===== config.mk =====
export PLATFORM = ihp-sg13g2
export DESIGN_NAME = alu_sequencer_flat
export DESIGN_NICKNAME = d
export VERILOG_FILES = /design/src/rtl/alu_pkg.sv /design/src/rtl/alu_sequencer_if.sv /design/src/rtl/alu_sequencer_settle_timer.sv /design/src/rtl/alu_sequencer.sv /design/src/flat_wrapper.sv
export SDC_FILE = /design/constraint.sdc
export NUM_CORES = 1
export LEC_CHECK = 0
export ABC_AREA = 1
export BUFFER_PORTS_ARGS = -buffer_cell sg13g2_buf_2
export CORE_ASPECT_RATIO = 1.5
export CORE_UTILIZATION = 52
export CTS_CLUSTER_SIZE = 4
export DETAILED_ROUTE_END_ITERATION = 10
export HOLD_SLACK_MARGIN = 0.08
export PLACE_DENSITY_LB_ADDON = 0.05
export SLEW_MARGIN = 20
export SYNTH_ARGS = -nofsm -noshare
export SYNTH_HDL_FRONTEND = slang
export SYNTH_HIERARCHICAL = 1
export SYNTH_SLANG_ARGS = --single-unit

===== constraint.sdc =====
create_clock -name clk -period 4.28 [get_ports clk]
set_clock_uncertainty 0.2 [all_clocks]
set_input_delay 0.856 -clock clk [delete_from_list [all_inputs] [get_ports clk]]
set_output_delay 0.856 -clock clk [all_outputs]
set_load 0.005 [all_outputs]

===== src/rtl/alu_pkg.sv =====
// Shared definitions for the ALU sequencer slice.
//   ALU_W        : ALU data width
//   ALU_ADD..OR  : 3-bit ALU command encodings
//   ST_*         : sequencer FSM state encoding
package alu_pkg;

    localparam int ALU_W = 32;

    localparam logic [2:0] ALU_ADD  = 3'd0;
    localparam logic [2:0] ALU_SUB  = 3'd1;
    localparam logic [2:0] ALU_XOR  = 3'd2;
    localparam logic [2:0] ALU_SLT  = 3'd3;
    localparam logic [2:0] ALU_AND  = 3'd4;
    localparam logic [2:0] ALU_NAND = 3'd5;
    localparam logic [2:0] ALU_NOR  = 3'd6;
    localparam logic [2:0] ALU_OR   = 3'd7;

    localparam logic [1:0] ST_IDLE   = 2'd0;
    localparam logic [1:0] ST_SETTLE = 2'd1;
    localparam logic [1:0] ST_RESP   = 2'd2;

endpackage


===== src/rtl/alu_sequencer_if.sv =====
// Request/response handshake bundle between a controller and the sequencer.
//   req_valid/req_ready  : request handshake, carries req_a, req_b, req_cmd
//   resp_valid/resp_ready: response handshake, carries result, flags, cmd
// master = requesting controller, slave = alu_sequencer.
interface alu_sequencer_if;
    import alu_pkg::*;

    logic             req_valid;
    logic             req_ready;
    logic [ALU_W-1:0] req_a;
    logic [ALU_W-1:0] req_b;
    logic [2:0]       req_cmd;

    logic             resp_valid;
    logic             resp_ready;
    logic [ALU_W-1:0] resp_result;
    logic             resp_carryout;
    logic             resp_zero;
    logic             resp_overflow;
    logic [2:0]       resp_cmd;

    modport master (
        output req_valid, req_a, req_b, req_cmd, resp_ready,
        input  req_ready, resp_valid, resp_result, resp_carryout,
               resp_zero, resp_overflow, resp_cmd
    );

    modport slave (
        input  req_valid, req_a, req_b, req_cmd, resp_ready,
        output req_ready, resp_valid, resp_result, resp_carryout,
               resp_zero, resp_overflow, resp_cmd
    );

endinterface


===== src/rtl/alu_sequencer_settle_timer.sv =====
// settle_timer: loadable down-counter that marks the end of the ALU settle
// interval.
//   clk, rst_n : clock, async active-low reset
//   load       : reload with SETTLE_CYCLES-1
//   en         : decrement while nonzero
//   zero       : counter has reached 0
module settle_timer #(
    parameter int SETTLE_CYCLES = 4
) (
    input  logic clk,
    input  logic rst_n,
    input  logic load,
    input  logic en,
    output logic zero
);

    // SETTLE_CYCLES-1 always fits in clog2(SETTLE_CYCLES) bits; keep at
    // least one bit so SETTLE_CYCLES=1 still elaborates.
    localparam int CW = (SETTLE_CYCLES > 1) ? $clog2(SETTLE_CYCLES) : 1;
    localparam logic [CW-1:0] LOAD_VAL = CW'(SETTLE_CYCLES - 1);

    logic [CW-1:0] cnt;

    always_ff @(posedge clk or negedge rst_n) begin
        if (!rst_n)
            cnt <= '0;
        else if (load)
            cnt <= LOAD_VAL;
        else if (en && cnt != '0)
            cnt <= cnt - CW'(1);
    end

    assign zero = (cnt == '0);

endmodule


===== src/rtl/alu_sequencer.sv =====
// alu_sequencer: registers a request into stable ALU operands, waits
// SETTLE_CYCLES edges for the combinational ALU to settle, captures the
// result and flags, and returns them over a response handshake.
//   clk, rst_n          : clock, async active-low reset
//   bus (slave)         : request/response handshakes
//   alu_operandA/B, alu_command : registered drive into the ALU
//   alu_result, alu_carryout/zero/overflow : ALU outputs
//   txn_count           : completed response handshakes, wrapping
module alu_sequencer
    import alu_pkg::*;
#(
    parameter int SETTLE_CYCLES = 4,
    parameter int CNT_W         = 16
) (
    input  logic             clk,
    input  logic             rst_n,
    alu_sequencer_if.slave   bus,
    output logic [ALU_W-1:0] alu_operandA,
    output logic [ALU_W-1:0] alu_operandB,
    output logic [2:0]       alu_command,
    input  logic [ALU_W-1:0] alu_result,
    input  logic             alu_carryout,
    input  logic             alu_zero,
    input  logic             alu_overflow,
    output logic [CNT_W-1:0] txn_count
);

    logic [1:0]       state;
    logic             accept;
    logic             resp_done;
    logic             timer_zero;
    logic [ALU_W-1:0] res_q;
    logic             co_q, zf_q, ov_q;
    logic [2:0]       cmd_q;

    // Ready/valid derive purely from state, so they can never both be high.
    assign bus.req_ready  = (state == ST_IDLE);
    assign bus.resp_valid = (state == ST_RESP);
    assign accept         = bus.req_valid && bus.req_ready;
    assign resp_done      = bus.resp_valid && bus.resp_ready;

    settle_timer #(.SETTLE_CYCLES(SETTLE_CYCLES)) u_timer (
        .clk   (clk),
        .rst_n (rst_n),
        .load  (accept),
        .en    (state == ST_SETTLE),
        .zero  (timer_zero)
    );

    always_ff @(posedge clk or negedge rst_n) begin
        if (!rst_n) begin
            state        <= ST_IDLE;
            alu_operandA <= '0;
            alu_operandB <= '0;
            alu_command  <= ALU_ADD;
            res_q        <= '0;
            co_q         <= 1'b0;
            zf_q         <= 1'b0;
            ov_q         <= 1'b0;
            cmd_q        <= ALU_ADD;
            txn_count    <= '0;
        end else begin
            case (state)
                ST_IDLE: begin
                    // ALU inputs only move here, keeping them glitch-free
                    // for the whole settle interval.
                    if (accept) begin
                        alu_operandA <= bus.req_a;
                        alu_operandB <= bus.req_b;
                        alu_command  <= bus.req_cmd;
                        state        <= ST_SETTLE;
                    end
                end
                ST_SETTLE: begin
                    if (timer_zero) begin
                        res_q <= alu_result;
                        co_q  <= alu_carryout;
                        zf_q  <= alu_zero;
                        ov_q  <= alu_overflow;
                        cmd_q <= alu_command;
                        state <= ST_RESP;
                    end
                end
                ST_RESP: begin
                    if (resp_done) begin
                        txn_count <= txn_count + CNT_W'(1);
                        state     <= ST_IDLE;
                    end
                end
                default: state <= ST_IDLE;
            endcase
        end
    end

    assign bus.resp_result   = res_q;
    assign bus.resp_carryout = co_q;
    assign bus.resp_zero     = zf_q;
    assign bus.resp_overflow = ov_q;
    assign bus.resp_cmd      = cmd_q;

endmodule


===== src/flat_wrapper.sv =====
// flat-port wrapper written by rule: the top's interface ports become plain ports
module alu_sequencer_flat import alu_pkg::*;
#(
    parameter int SETTLE_CYCLES = 4,
    parameter int CNT_W         = 16
)
  (clk, rst_n, alu_operandA, alu_operandB, alu_command, alu_result, alu_carryout, alu_zero, alu_overflow, txn_count, bus_req_valid, bus_req_a, bus_req_b, bus_req_cmd, bus_resp_ready, bus_req_ready, bus_resp_valid, bus_resp_result, bus_resp_carryout, bus_resp_zero, bus_resp_overflow, bus_resp_cmd);
  alu_sequencer_if bus_i ();
  input  logic clk;
  input  logic rst_n;
  output logic [ALU_W-1:0] alu_operandA;
  output logic [ALU_W-1:0] alu_operandB;
  output logic [2:0] alu_command;
  input  logic [ALU_W-1:0] alu_result;
  input  logic alu_carryout;
  input  logic alu_zero;
  input  logic alu_overflow;
  output logic [CNT_W-1:0] txn_count;
  input wire logic [$bits(bus_i.req_valid)-1:0] bus_req_valid;
  input wire logic [$bits(bus_i.req_a)-1:0] bus_req_a;
  input wire logic [$bits(bus_i.req_b)-1:0] bus_req_b;
  input wire logic [$bits(bus_i.req_cmd)-1:0] bus_req_cmd;
  input wire logic [$bits(bus_i.resp_ready)-1:0] bus_resp_ready;
  output wire logic [$bits(bus_i.req_ready)-1:0] bus_req_ready;
  output wire logic [$bits(bus_i.resp_valid)-1:0] bus_resp_valid;
  output wire logic [$bits(bus_i.resp_result)-1:0] bus_resp_result;
  output wire logic [$bits(bus_i.resp_carryout)-1:0] bus_resp_carryout;
  output wire logic [$bits(bus_i.resp_zero)-1:0] bus_resp_zero;
  output wire logic [$bits(bus_i.resp_overflow)-1:0] bus_resp_overflow;
  output wire logic [$bits(bus_i.resp_cmd)-1:0] bus_resp_cmd;
  assign bus_i.req_valid = bus_req_valid;
  assign bus_i.req_a = bus_req_a;
  assign bus_i.req_b = bus_req_b;
  assign bus_i.req_cmd = bus_req_cmd;
  assign bus_i.resp_ready = bus_resp_ready;
  assign bus_req_ready = bus_i.req_ready;
  assign bus_resp_valid = bus_i.resp_valid;
  assign bus_resp_result = bus_i.resp_result;
  assign bus_resp_carryout = bus_i.resp_carryout;
  assign bus_resp_zero = bus_i.resp_zero;
  assign bus_resp_overflow = bus_i.resp_overflow;
  assign bus_resp_cmd = bus_i.resp_cmd;
  alu_sequencer #(.SETTLE_CYCLES(SETTLE_CYCLES), .CNT_W(CNT_W)) u_core (.clk(clk), .rst_n(rst_n), .bus(bus_i), .alu_operandA(alu_operandA), .alu_operandB(alu_operandB), .alu_command(alu_command), .alu_result(alu_result), .alu_carryout(alu_carryout), .alu_zero(alu_zero), .alu_overflow(alu_overflow), .txn_count(txn_count));
endmodule

== Word level (Yosys, flattened, before mapping) ==
Cells that the tools add are included.
W data, S select, Z words.

* Register bits: 125
* Word-level logic and storage cells: 35
* Input port bits: 106

* Mux-type cells: 6
* Add/subtract/negate cells: 2
* Reductions and logical operators: 11
* Equal/unequal tests: 5

{| class="wikitable"
|+ Operators by type and width
! kind !! number
|-
| $add A16 B1 Y16 const B || 1
|-
| $mux W2 || 5
|-
| $pmux W2 S3 || 1
|-
| $reduce_and A2 Y1 || 3
|-
| $logic_not A2 Y1 || 2
|-
| $ne A2 B2 Y1 const B || 2
|-
| $reduce_bool A2 Y1 || 2
|-
| $logic_and A1 B1 Y1 || 3
|-
| $reduce_and A3 Y1 || 1
|-
| $eq A2 B1 Y1 const B || 1
|-
| $eq A2 B2 Y1 const B || 1
|-
| $ne A2 B1 Y1 const B || 1
|-
| $sub A2 B1 Y2 const B || 1
|}

== Logic depth before layout (Yosys ltp) ==
Gate-level depths: netlist (run 1).

* Depth after elaboration: 4
* Gate-level depth with buffers: 14

== Hierarchy ==
Netlist (run 1), hierarchy kept.

{| class="wikitable"
|+ Modules (own cells, without submodules)
! module !! area an instance (um^2) !! instances !! cells an instance
|-
| alu_sequencer || 8649.2 || 1 || 313
|-
| settle_timer || 190.5 || 1 || 11
|}

== Worst setup path after synthesis (run 1) ==
OpenSTA, ideal clock, no wires.

* Kind: input to register
* Start point: in bus_resp_ready
* End point: reg u_core.txn_count[12]
* Path slack: 2.362 ns
* Data required time: 3.956 ns
* Buffers on the path: 0
* Arrival time: 1.594 ns
* Cell stages on the path: 11
* Path through: nand2_2 > nor2b_2 > nand2_2 > nor2b_2 > nand2_2 > nor2_2 > nand2_2 > nor2b_2 > nand2_2 > nor2_2 > xnor2_1

* Word-level cells in the longest chain between the ends: 2

{| class="wikitable"
|+ Ends and longest elaborated chain
! element !! RTL line !! text
|-
| start, declared || flat_wrapper.sv:23 || <nowiki>input wire logic [$bits(bus_i.resp_ready)-1:0] bus_resp_ready;</nowiki>
|-
| $logic_and A1 B1 Y1 || alu_sequencer.sv:40 || <nowiki>assign resp_done = bus.resp_valid && bus.resp_ready;</nowiki>
|-
| $reduce_and A2 Y1 (no line) || -- ||
|-
| end signal, assigned || alu_sequencer.sv:86 || <nowiki>txn_count <= txn_count + CNT_W'(1);</nowiki>
|-
| end, declared || alu_sequencer.sv:25 || <nowiki>output logic [CNT_W-1:0] txn_count</nowiki>
|}

Every way passes these cells.
A chain may end at the register's enable or synchronous reset.

== Worst setup path in the final report (run 1) ==
* Start point: in bus_req_valid
* End point: reg u_core.alu_operandA[16]

* Word-level cells in the longest chain between the ends: 2

{| class="wikitable"
|+ Ends and longest elaborated chain
! element !! RTL line !! text
|-
| start, declared || flat_wrapper.sv:19 || <nowiki>input wire logic [$bits(bus_i.req_valid)-1:0] bus_req_valid;</nowiki>
|-
| $logic_and A1 B1 Y1 || alu_sequencer.sv:39 || <nowiki>assign accept = bus.req_valid && bus.req_ready;</nowiki>
|-
| $reduce_and A2 Y1 (no line) || -- ||
|-
| end signal, assigned || alu_sequencer.sv:68 || <nowiki>alu_operandA <= bus.req_a;</nowiki>
|-
| end, declared || alu_sequencer.sv:18 || <nowiki>output logic [ALU_W-1:0] alu_operandA,</nowiki>
|}

Every way passes these cells.

==> summary.log, run 1 <==
qor: worst_setup_path.crit_path_max_cell_delay 0.26 ns
qor: place.placed_cell_area 0.0111 mm^2
qor: timing.grt_setup_unrepaired no
qor: finish.fin_area 0.0126 mm^2
qor: finish.final_util 76.7%
qor: clock_tree.clock-root-buffer buf_8
qor: worst_setup_path.timing_worst_setup_path_type primary input to register
qor: worst_setup_path.critPathCaptureType register
qor: timing.worst_pin_slew 0.241 ns
qor: clock_tree.clock_path_buffers 3
qor: grt.total_global_routing_overflow 0
qor: clock_tree.clkSinkCount 125
qor: timing.finalMaxSlewViolations 0
qor: clock_tree.insertion_delay 0.36 ns
qor: finish.diode_insertion_count_for_antenna_repair 0
qor: clock_tree.clock_tree_from_tritoncts done
qor: grt.antenna_found_initial 0
qor: grt.first_global_vias 3841
qor: finish.drive_above_1_share 47.3%
qor: route.dr_pass1_iterations 4
qor: timing.fin_worst_hold_slack 0.0773 ns
qor: die.num_rows 41
qor: clock_tree.clock_tree.htree_level_count 5
qor: pwr.leakage 0.362 uW
qor: yosys.synth_seq_area_share 69.3%
qor: route.route.detailed.wl_per_inst 31.1 um
qor: clock_tree.clock_transition_at_the_registers_of_the_reported_paths 0.02 ns
qor: yosys.yosys-top-cells-area dfrbpq_1, mux2_1, xnor2_1
qor: yosys.synthesis.nets 430
qor: route.drt_drc_violations_left 0
qor: timing.max_fanout_violation_count 1
qor: finish.fillCellCount 630
qor: die.fp.dieW 141 um
qor: yosys.synth.most_common_cell dfrbpq_1
qor: run_status.status finished with violations
qor: worst_hold_path.hold_class register to register
qor: yosys.syn_inst 324
qor: yosys.average_footprint_of_a_synthesized_cell 27.3 um^2
qor: route.drt-total-wl 19500 um
qor: run.cap_violations 0
qor: route.vias 3423
qor: timing.finalCritPeriodShare 48.4%
qor: die.start_util 53.8%
qor: place.gp_routability_congestion 0.620
qor: timing.finalSetupTns 0 ns
qor: die.boundaryPins 229
qor: yosys.synthDominantCellAreaShare 69.3%
qor: yosys.post_synth_num_cell_types 22
qor: pwr.powerDensity 403 mW/mm^2
qor: clock_tree.cts_setup_buffers 0
qor: yosys.synth.cell_area 0.00884 mm^2
qor: yosys.synth_cell_count_leaders dfrbpq_1, mux2_1, nand2_1
qor: yosys.yosys_warn_count 5
qor: pwr.worst_ir_drop_vdd 4000 uV
qor: route.detailedRoute.firstIterationViolations 133
qor: yosys.postSynth.topFlopCell dfrbpq_1
qor: yosys.synthDominantAreaCellType dfrbpq_1
qor: worst_setup_path.timing.critical_path.cells buf_2 > nand2_1 > buf_1 > buf_1 > buf_1 > buf_1 > mux2_1
qor: pwr.fin_total_pwr 5080 uW
qor: timing.setup-violations-final 0
qor: worst_setup_path.cp_startpoint_kind primary input
qor: die.placeable_core_region 0.0164 mm^2
qor: die.design.die.area 0.0275 mm^2
qor: clock_tree.cts_hold_buf 0
qor: clock_tree.post_cts_resized 0
qor: worst_setup_path.cp_data_arrival_time 2.11 ns
qor: worst_setup_path.critical_path_required 4.32 ns
qor: place.hpwl 15600 um
qor: timing.max_clock_freq 483 MHz
qor: timing.report.final.hold_viol_count 0
qor: grt.grt_first_pass_wirelength 28900 um
qor: grt.global_route.usage.total 9.57%
qor: worst_setup_path.crit_path_top_delay_cell buf_1
qor: grt.pin_count_of_the_biggest_net_entering_global_routing 17
qor: timing.period_needed 2.07 ns
qor: yosys.synth_seq_cells 125
qor: place.io_buffers 228
qor: timing.maxSlewHeadroom 90.4%
qor: run_status.violations max-fanout violations
qor: die.tapcell.inserted 0
qor: route.vias_per_cell 5.45
qor: worst_setup_path.path_common_cell buf_1
qor: die.die_height 195 um
qor: worst_setup_path.crit_path_max_fanout 8
qor: route.drtAntennaViolNets 0
qor: finish.area.growth.synth_to_final 42.6%
qor: finish.design.final.nets 733
qor: clock_tree.cts-buffers-inserted 49
final timing paths:
kind | startpoint | to | slack, ns | cells after the start
max in group asynchronous | rst_n | u_core/alu_operandA[14]$_DFFE_PN0P_ | 2.42 | 5
min in group asynchronous | rst_n | u_core/alu_operandB[29]$_DFFE_PN0P_ | 0.49 | 1
setup reg to reg | u_core/state[0]$_DFFE_PN0P_ | u_core/alu_operandA[16]$_DFFE_PN0P_ | 2.47 | 7
setup / recovery | bus_req_valid | u_core/alu_operandA[16]$_DFFE_PN0P_ | 2.21 | 7
hold reg to reg | u_core/txn_count[15]$_DFFE_PN0P_ | u_core/txn_count[15]$_DFFE_PN0P_ | 0.08 | 1
hold / removal | u_core/txn_count[15]$_DFFE_PN0P_ | u_core/txn_count[15]$_DFFE_PN0P_ | 0.08 | 1
routing by layer:
metal   wire length (um)  share of wire, %  GRT usage, %
Metal3              9010                46          15.4
Metal5                 0                 0             0
Metal4               316               1.6         0.113
Metal2             10200                52          23.5
state kept, by name (all words and copies together) (netlist names):
signal / count
u_core/alu_command: 3
u_core/alu_operandA: 32
u_core/alu_operandB: 32
u_core/bus.resp_carryout: 1
u_core/bus.resp_cmd: 3
u_core/bus.resp_overflow: 1
u_core/bus.resp_result: 32
u_core/bus.resp_zero: 1
u_core/state: 2
u_core/txn_count: 16
u_core/u_timer/cnt: 2
placed cells by master, fill, tap and decap left out:
cell / n
xnor2_1: 10
inv_2: 1
buf_16: 16
nand2_1: 15
a21oi_2: 1
nor3_1: 3
dfrbpq_1: 125
buf_8: 33
inv_1: 17
nand2b_1: 1
buf_1: 36
nor2b_2: 3
mux2_1: 99
nor2_2: 3
nand2b_2: 1
nor4_1: 1
nand2_2: 8
inv_4: 3
nand3_1: 4
a21oi_1: 4
nand4_1: 1
xor2_1: 4
buf_2: 228
o21ai_1: 4
nor2_1: 7
power by group:
| part | switching (uW) | internal [uW] |
|---|---|---|
| Sequential | 184 | 2300 |
| Clock | 421 | 1110 |
| Combinational | 407 | 655 |
cell families after synthesis:
kind of cell | synth area share (%)
compound gates | 0.985
xor+xnor | 2.30
buf+inv | 2.30
flops | 69.3
mux | 20.3
simple gates | 4.82
stage by stage:
stage / setup slack, ns / cells
detailed placement: 1.86 / 576
finish: 2.21 / 628
global route: 2.13 / 628
CTS: 2.24 / 628
floorplan: 2.36 / 324
global placement: 1.91 / 576
area by class of cell:
class                      count  area, um^2  share of cell area (%)
timing repair buffer         264        2330                    18.5
inverter                      18         116                   0.921
multi-input combinational    169        2510                    19.9
clock buffer                  49        1500                    11.9
sequential                   125        6120                    48.6
clock inverter                 3        16.3                   0.130
critical path, delay by kind of cell:
family | cells | cell delay (ns)
buffers and inverters | 5 | 0.94
multiplexers | 1 | 0.22
AND/OR/NAND/NOR | 1 | 0.11
(Power assumes the default switching activity.)
==> run 2, diff against run 1 <==
ABC_AREA = 0   (was 1)
CORE_UTILIZATION = 43   (was 52)
clock period = 1.7 ns   (was 4.28 ns; I/O delays follow)
==> summary.log, run 2 <==
qor: route.route.detailed.wl_per_inst 30.5 um
qor: clock_tree.insertion_delay 0.36 ns
qor: worst_hold_path.min_delay_worst_endpoint u_core/txn_count[15]$_DFFE_PN0P_
qor: route.dr_pass1_iterations 4
qor: worst_setup_path.critical_path.reg2reg.endpoint u_core/bus.resp_result[7]$_DFFE_PN0P_
qor: clock_tree.clock_path_buffers 3
qor: worst_setup_path.crit_path_max_fanout 5
qor: worst_setup_path.critical_path_required 1.16 ns
qor: timing.report.final.hold_viol_count 0
qor: place.dp_cells 558
qor: yosys.xor_and_xnor_fraction_of_the_mapped_netlist_area 2.66%
qor: yosys.synth_cell_count_leaders dfrbpq_1, mux2_1, xnor2_1
qor: route.drtAntennaViolNets 0
qor: pwr.leakage 0.500 uW
qor: route.route.layer.metal2.wl 12300 um
qor: route.drt-total-wl 21700 um
qor: timing.maxSlewHeadroom 90.9%
qor: run_status.violations max-fanout violations
qor: pwr.powerDensity 913 mW/mm^2
qor: finish.layout.cells.most_common buf_2
qor: clock_tree.clock_transition_at_the_registers_of_the_reported_paths 0.02 ns
qor: pwr.fin_total_pwr 13000 uW
qor: clock_tree.clkSinkCount 125
qor: timing.period_needed 1.51 ns
qor: route.metal4RoutedLength 87 um
qor: worst_hold_path.hp-start u_core/txn_count[15]$_DFFE_PN0P_
qor: grt.grt_first_pass_wirelength 32300 um
qor: yosys.synth.most_common_cell dfrbpq_1
qor: timing.setup-violations-final 0
qor: clock_tree.cts_hold_buf 103
qor: die.fp.dieW 151 um
qor: timing.grt_setup_unrepaired no
qor: worst_setup_path.r2r_slack 0.35 ns
qor: yosys.postSynth.topFlopCell dfrbpq_1
qor: clock_tree.clock_tree_from_tritoncts done
qor: timing.worst_pin_slew 0.227 ns
qor: finish.diode_insertion_count_for_antenna_repair 0
qor: timing.finalSetupTns 0 ns
qor: worst_hold_path.hold_class register to register
qor: run_status.status finished with violations
qor: clock_tree.post_cts_resized 0
qor: yosys.syn_inst 295
qor: route.vias 3750
qor: route.vias_per_cell 5.26
qor: finish.layout_common_cells buf_2, dfrbpq_1, mux2_1, dlygate4sd3_1, buf_1
qor: finish.area.growth.synth_to_final 63.4%
qor: yosys.post_synth_num_cell_types 19
qor: route.detailedRoute.firstIterationViolations 136
qor: yosys.largest_family_of_logic_cells_by_synthesized_area multiplexers
qor: finish.design.final.nets 818
qor: yosys.synthDominantAreaCellType dfrbpq_1
qor: clock_tree.clock-root-buffer buf_8
qor: run.cap_violations 0
qor: yosys.synthDominantCellAreaShare 70.2%
qor: yosys.synth_compound_gate_area_share 0.250%
qor: yosys.synth_simple_gate_area_share 3.62%
qor: yosys.synth_seq_cells 125
qor: timing.max_clock_freq 663 MHz
qor: place.io_buffers 228
qor: timing.max_fanout_violation_count 1
qor: worst_setup_path.reg2regPathDepth 5
qor: clock_tree.cts-buffers-inserted 49
qor: yosys.average_footprint_of_a_synthesized_cell 29.6 um^2
qor: place.gp_routability_congestion 0.614
qor: grt.first_global_vias 4309
qor: die.tapcell.inserted 0
qor: pwr.worst_ir_drop_vdd 9000 uV
qor: grt.pin_count_of_the_biggest_net_entering_global_routing 17
qor: finish.finalNonFillerCells 713
qor: worst_setup_path.cp_startpoint_kind register
qor: timing.finalCritPeriodShare 88.7%
qor: grt.total_global_routing_overflow 0
qor: yosys.yosys-top-cells-area dfrbpq_1, mux2_1, xnor2_1
qor: yosys.mux_cell_area_share_after_synthesis 21.8%
qor: place.hpwl 15800 um
qor: worst_setup_path.cp_data_arrival_time 0.97 ns
qor: worst_setup_path.startpoint_of_the_worst_slack_reg_to_reg_timing_path u_core/state[0]$_DFFE_PN0P_
qor: die.start_util 44.3%
qor: yosys.synth_seq_area_share 70.2%
qor: yosys.synthesis.nets 401
qor: grt.antenna_found_initial 0
qor: die.boundaryPins 229
qor: clock_tree.clock_tree.htree_level_count 5
qor: worst_setup_path.timing_worst_setup_path_type register to primary output
qor: route.wl_metal3 9380 um
qor: worst_hold_path.worst_hold_path.num_cells 1
qor: grt.global_route.usage.total 9.20%
qor: timing.finalMaxSlewViolations 0
qor: worst_setup_path.critPathCaptureType primary output
qor: route.drt_drc_violations_left 0
qor: yosys.synth.cell_area 0.00872 mm^2
qor: die.die_height 209 um
qor: die.placeable_core_region 0.0197 mm^2
qor: clock_tree.cts_setup_buffers 0
qor: yosys.yosys_warn_count 5
qor: die.design.die.area 0.0317 mm^2
qor: finish.drive_above_1_share 39.8%
qor: die.num_rows 45
[run 2: layout make-up]
class / instances / area (um^2)
Timing Repair Buffer: 378 / 4130
Clock buffer: 49 / 1500
Fill cell: 776 / 5420
Clock inverter: 3 / 16.3
Inverter: 2 / 10.9
Sequential cell: 125 / 6120
Multi-Input combinational cell: 156 / 2470
[run 2: power breakdown]
| part | switching [uW] | internal, uW |
|---|---|---|
| sequential | 468 | 5810 |
| combinational | 1040 | 1840 |
| clock | 1080 | 2790 |
| total | 2590 | 10400 |
[run 2: critical path, stage by stage, from the launching register on]
cell	delay, ns
dfrbpq_1	0.20
nand2b_1	0.18
inv_1	0.12
buf_2	0.11
[run 2: cells by family after synthesis]
| kind of cell | count (synthesis) |
|---|---|
| compound gates | 2 |
| mux | 105 |
| buf+inv | 14 |
| flops | 125 |
| simple gates | 33 |
| xor+xnor | 16 |
[run 2: worst max path at each step]
stage / slack, ns / cells after the start / end / from
5_1_grt: 0.11 / 3 / bus_resp_valid / u_core/state[1]$_DFFE_PN0P_
6_report: 0.19 / 3 / bus_resp_valid / u_core/state[1]$_DFFE_PN0P_
3_5_place_dp: 0.20 / 6 / u_core/txn_count[13]$_DFFE_PN0P_ / bus_resp_ready
4_1_cts: 0.16 / 3 / bus_resp_valid / u_core/state[1]$_DFFE_PN0P_
3_3_place_gp: 0.21 / 6 / u_core/txn_count[13]$_DFFE_PN0P_ / bus_resp_ready
2_1_floorplan: 0.39 / 4 / u_core/txn_count[8]$_DFFE_PN0P_ / bus_resp_ready
[run 2: routing by layer]
| metal | track usage, % | share of wire (%) | up-vias |
|---|---|---|---|
| Metal5 | 0 | 0 | - |
| Metal4 | 0 | 0.40 | 0 |
| Metal3 | 13.7 | 43 | 18 |
| Metal2 | 24.4 | 56 | 1745 |
| Metal1 | - | - | 1987 |
[run 2: metrics by stage]
step | util [%] | hold slack (ns) | area [um^2] | setup slack, ns
final | 72.4 | 0.0779 | 14300 | 0.193
after global routing | 72.4 | 0.0989 | 14300 | 0.112
after CTS | 72.4 | 0.0829 | 14300 | 0.162
after detailed placement | 56.2 | 0.0816 | 11100 | 0.200
after global placement | 56.2 | 0.0720 | 11100 | 0.207
after floorplan | - | 0.0680 | 8720 | 0.387
==> run 3, diff against run 2 <==
PLACE_DENSITY = 0.77   (was not set)
PLACE_DENSITY_LB_ADDON = not set   (was 0.05)
==> summary.log, run 3 (synthesized netlist as in run 2, its figures left out) <==
qor: route.route.layer.metal2.wl 14200 um
qor: clock_tree.clock_transition_at_the_registers_of_the_reported_paths 0.02 ns
qor: worst_setup_path.timing_worst_setup_path_type primary input to register
qor: place.io_buffers 228
qor: place.hpwl 15800 um
qor: place.placed_cell_area 0.0110 mm^2
qor: grt.pin_count_of_the_biggest_net_entering_global_routing 17
qor: worst_setup_path.reg2regPathDepth 5
qor: route.wl_metal3 9380 um
qor: timing.fin_ws 0.142 ns
qor: clock_tree.cts-buffers-inserted 49
qor: route.drtAntennaViolNets 0
qor: route.drt-total-wl 24100 um
qor: timing.max_fanout_violation_count 1
qor: die.start_util 44.3%
qor: finish.fin_area 0.0142 mm^2
qor: worst_hold_path.hold_class register to register
qor: finish.layout.cells.most_common buf_2
qor: route.vias 4010
qor: place.place_worst_setup_slack 0.181 ns
qor: route.route.detailed.wl_per_inst 34.1 um
qor: clock_tree.clock_tree_from_tritoncts done
qor: route.dr_pass1_iterations 4
qor: finish.multi_input_area 0.00247 mm^2
qor: clock_tree.clock_tree.htree_level_count 5
qor: grt.grt_first_pass_wirelength 35700 um
qor: run_status.violations max-fanout violations
qor: route.metal4RoutedLength 571 um
qor: finish.design.final.nets 812
qor: timing.fin_worst_hold_slack 0.0985 ns
qor: timing.setup-violations-final 0
qor: grt.antenna_found_initial 0
qor: clock_tree.insertion_delay 0.36 ns
qor: worst_setup_path.critical_path_required 1.74 ns
qor: timing.max_clock_freq 642 MHz
qor: timing.grt_setup_unrepaired no
qor: run.cap_violations 0
qor: finish.area.sequential 0.00612 mm^2
qor: die.num_rows 45
qor: grt.global_route.usage.total 10.2%
qor: timing.worst_pin_slew 0.270 ns
qor: route.detailedRoute.firstIterationViolations 191
qor: clock_tree.post_cts_resized 0
qor: die.tapcell.inserted 0
qor: pwr.worst_ir_drop_vdd 11200 uV
qor: timing.report.final.hold_viol_count 0
qor: worst_setup_path.critPathCaptureType register
qor: timing.finalCritPeriodShare 91.7%
qor: die.boundaryPins 229
qor: timing.finalSetupTns 0 ns
qor: die.fp.dieW 151 um
qor: clock_tree.clkSinkCount 125
qor: run_status.status finished with violations
qor: timing.period_needed 1.56 ns
qor: finish.drive_above_1_share 40.5%
qor: worst_setup_path.cp_startpoint_kind primary input
qor: timing.finalMaxSlewViolations 0
qor: finish.diode_insertion_count_for_antenna_repair 0
qor: finish.fillCellCount 726
qor: worst_setup_path.crit_path_max_fanout 7
qor: grt.first_global_vias 4302
qor: die.die_height 209 um
qor: route.drt_drc_violations_left 0
qor: route.vias_per_cell 5.67
qor: finish.area.growth.synth_to_final 62.9%
qor: timing.maxSlewHeadroom 89.2%
qor: worst_hold_path.worst_hold_path.num_cells 1
qor: clock_tree.clock-root-buffer buf_8
qor: pwr.leakage 0.514 uW
qor: worst_setup_path.cp_data_arrival_time 1.59 ns
qor: place.gp_routability_congestion 0.578
qor: die.design.die.area 0.0317 mm^2
qor: clock_tree.clock_path_buffers 3
qor: pwr.powerDensity 926 mW/mm^2
qor: grt.total_global_routing_overflow 0
qor: die.placeable_core_region 0.0197 mm^2
qor: finish.layout_common_cells buf_2, dfrbpq_1, mux2_1, dlygate4sd3_1, buf_8
-- run 3: cell types whose count changed in the layout (fill, tap and decap cells not counted) --
cell | previous run | this run
dlygate4sd3_1 | 103 | 104
buf_1 | 42 | 33
buf_4 | 2 | 0
buf_2 | 230 | 234
-- run 3: final timing paths --
check	startpoint	to	slack, ns
min	u_core/txn_count[4]$_DFFE_PN0P_	u_core/txn_count[4]$_DFFE_PN0P_	0.1
min in group asynchronous	rst_n	u_core/bus.resp_result[13]$_DFFE_PN0P_	0.40
max in group asynchronous	rst_n	u_core/alu_operandA[14]$_DFFE_PN0P_	0.36
max	bus_resp_ready	u_core/txn_count[15]$_DFFE_PN0P_	0.14
max reg2reg	u_core/state[0]$_DFFE_PN0P_	u_core/bus.resp_result[11]$_DFFE_PN0P_	0.24
min reg2reg	u_core/txn_count[4]$_DFFE_PN0P_	u_core/txn_count[4]$_DFFE_PN0P_	0.1
-- run 3: power breakdown --
| group | switching [uW] | internal [uW] |
|---|---|---|
| Combinational | 1110 | 1830 |
| Clock | 1100 | 2790 |
| Sequential | 518 | 5810 |
-- run 3: layer usage --
layer	part of all wire [%]	track usage [%]	vias to the layer above
Metal1	-	-	1976
Metal2	59	28.5	1959
Metal3	39	13.8	75
Metal4	2.4	0.457	0
Metal5	0	0	-
-- run 3: layout make-up --
cell class | count | area share (%)
multi-input cells | 156 | 17.4
inverters | 2 | 0.0766
repair buffers | 372 | 28.7
flip-flops and latches | 125 | 43.1
clock buffers | 49 | 10.6
clock inverters | 3 | 0.115
-- run 3: timing repair --
action,CTS,global route
setup buffers,0,0
hold buffers,104,0
endpoints found under the hold margin,107,0
-- run 3: per-stage QoR --
step	total power, uW	std cells	utilization [%]
after CTS	13100	707	72.2
after global placement	8940	551	55.9
final	13200	707	72.2
after detailed placement	9030	551	55.9
after floorplan	7510	295	-
after global routing	13700	707	72.2
-- run 3: critical path, stage by stage --
cell and delay (ns):
dlygate4sd3_1 0.35, buf_2 0.10, nand4_1 0.23, nor3_2 0.27, nand4_1 0.18, xnor2_1 0.12
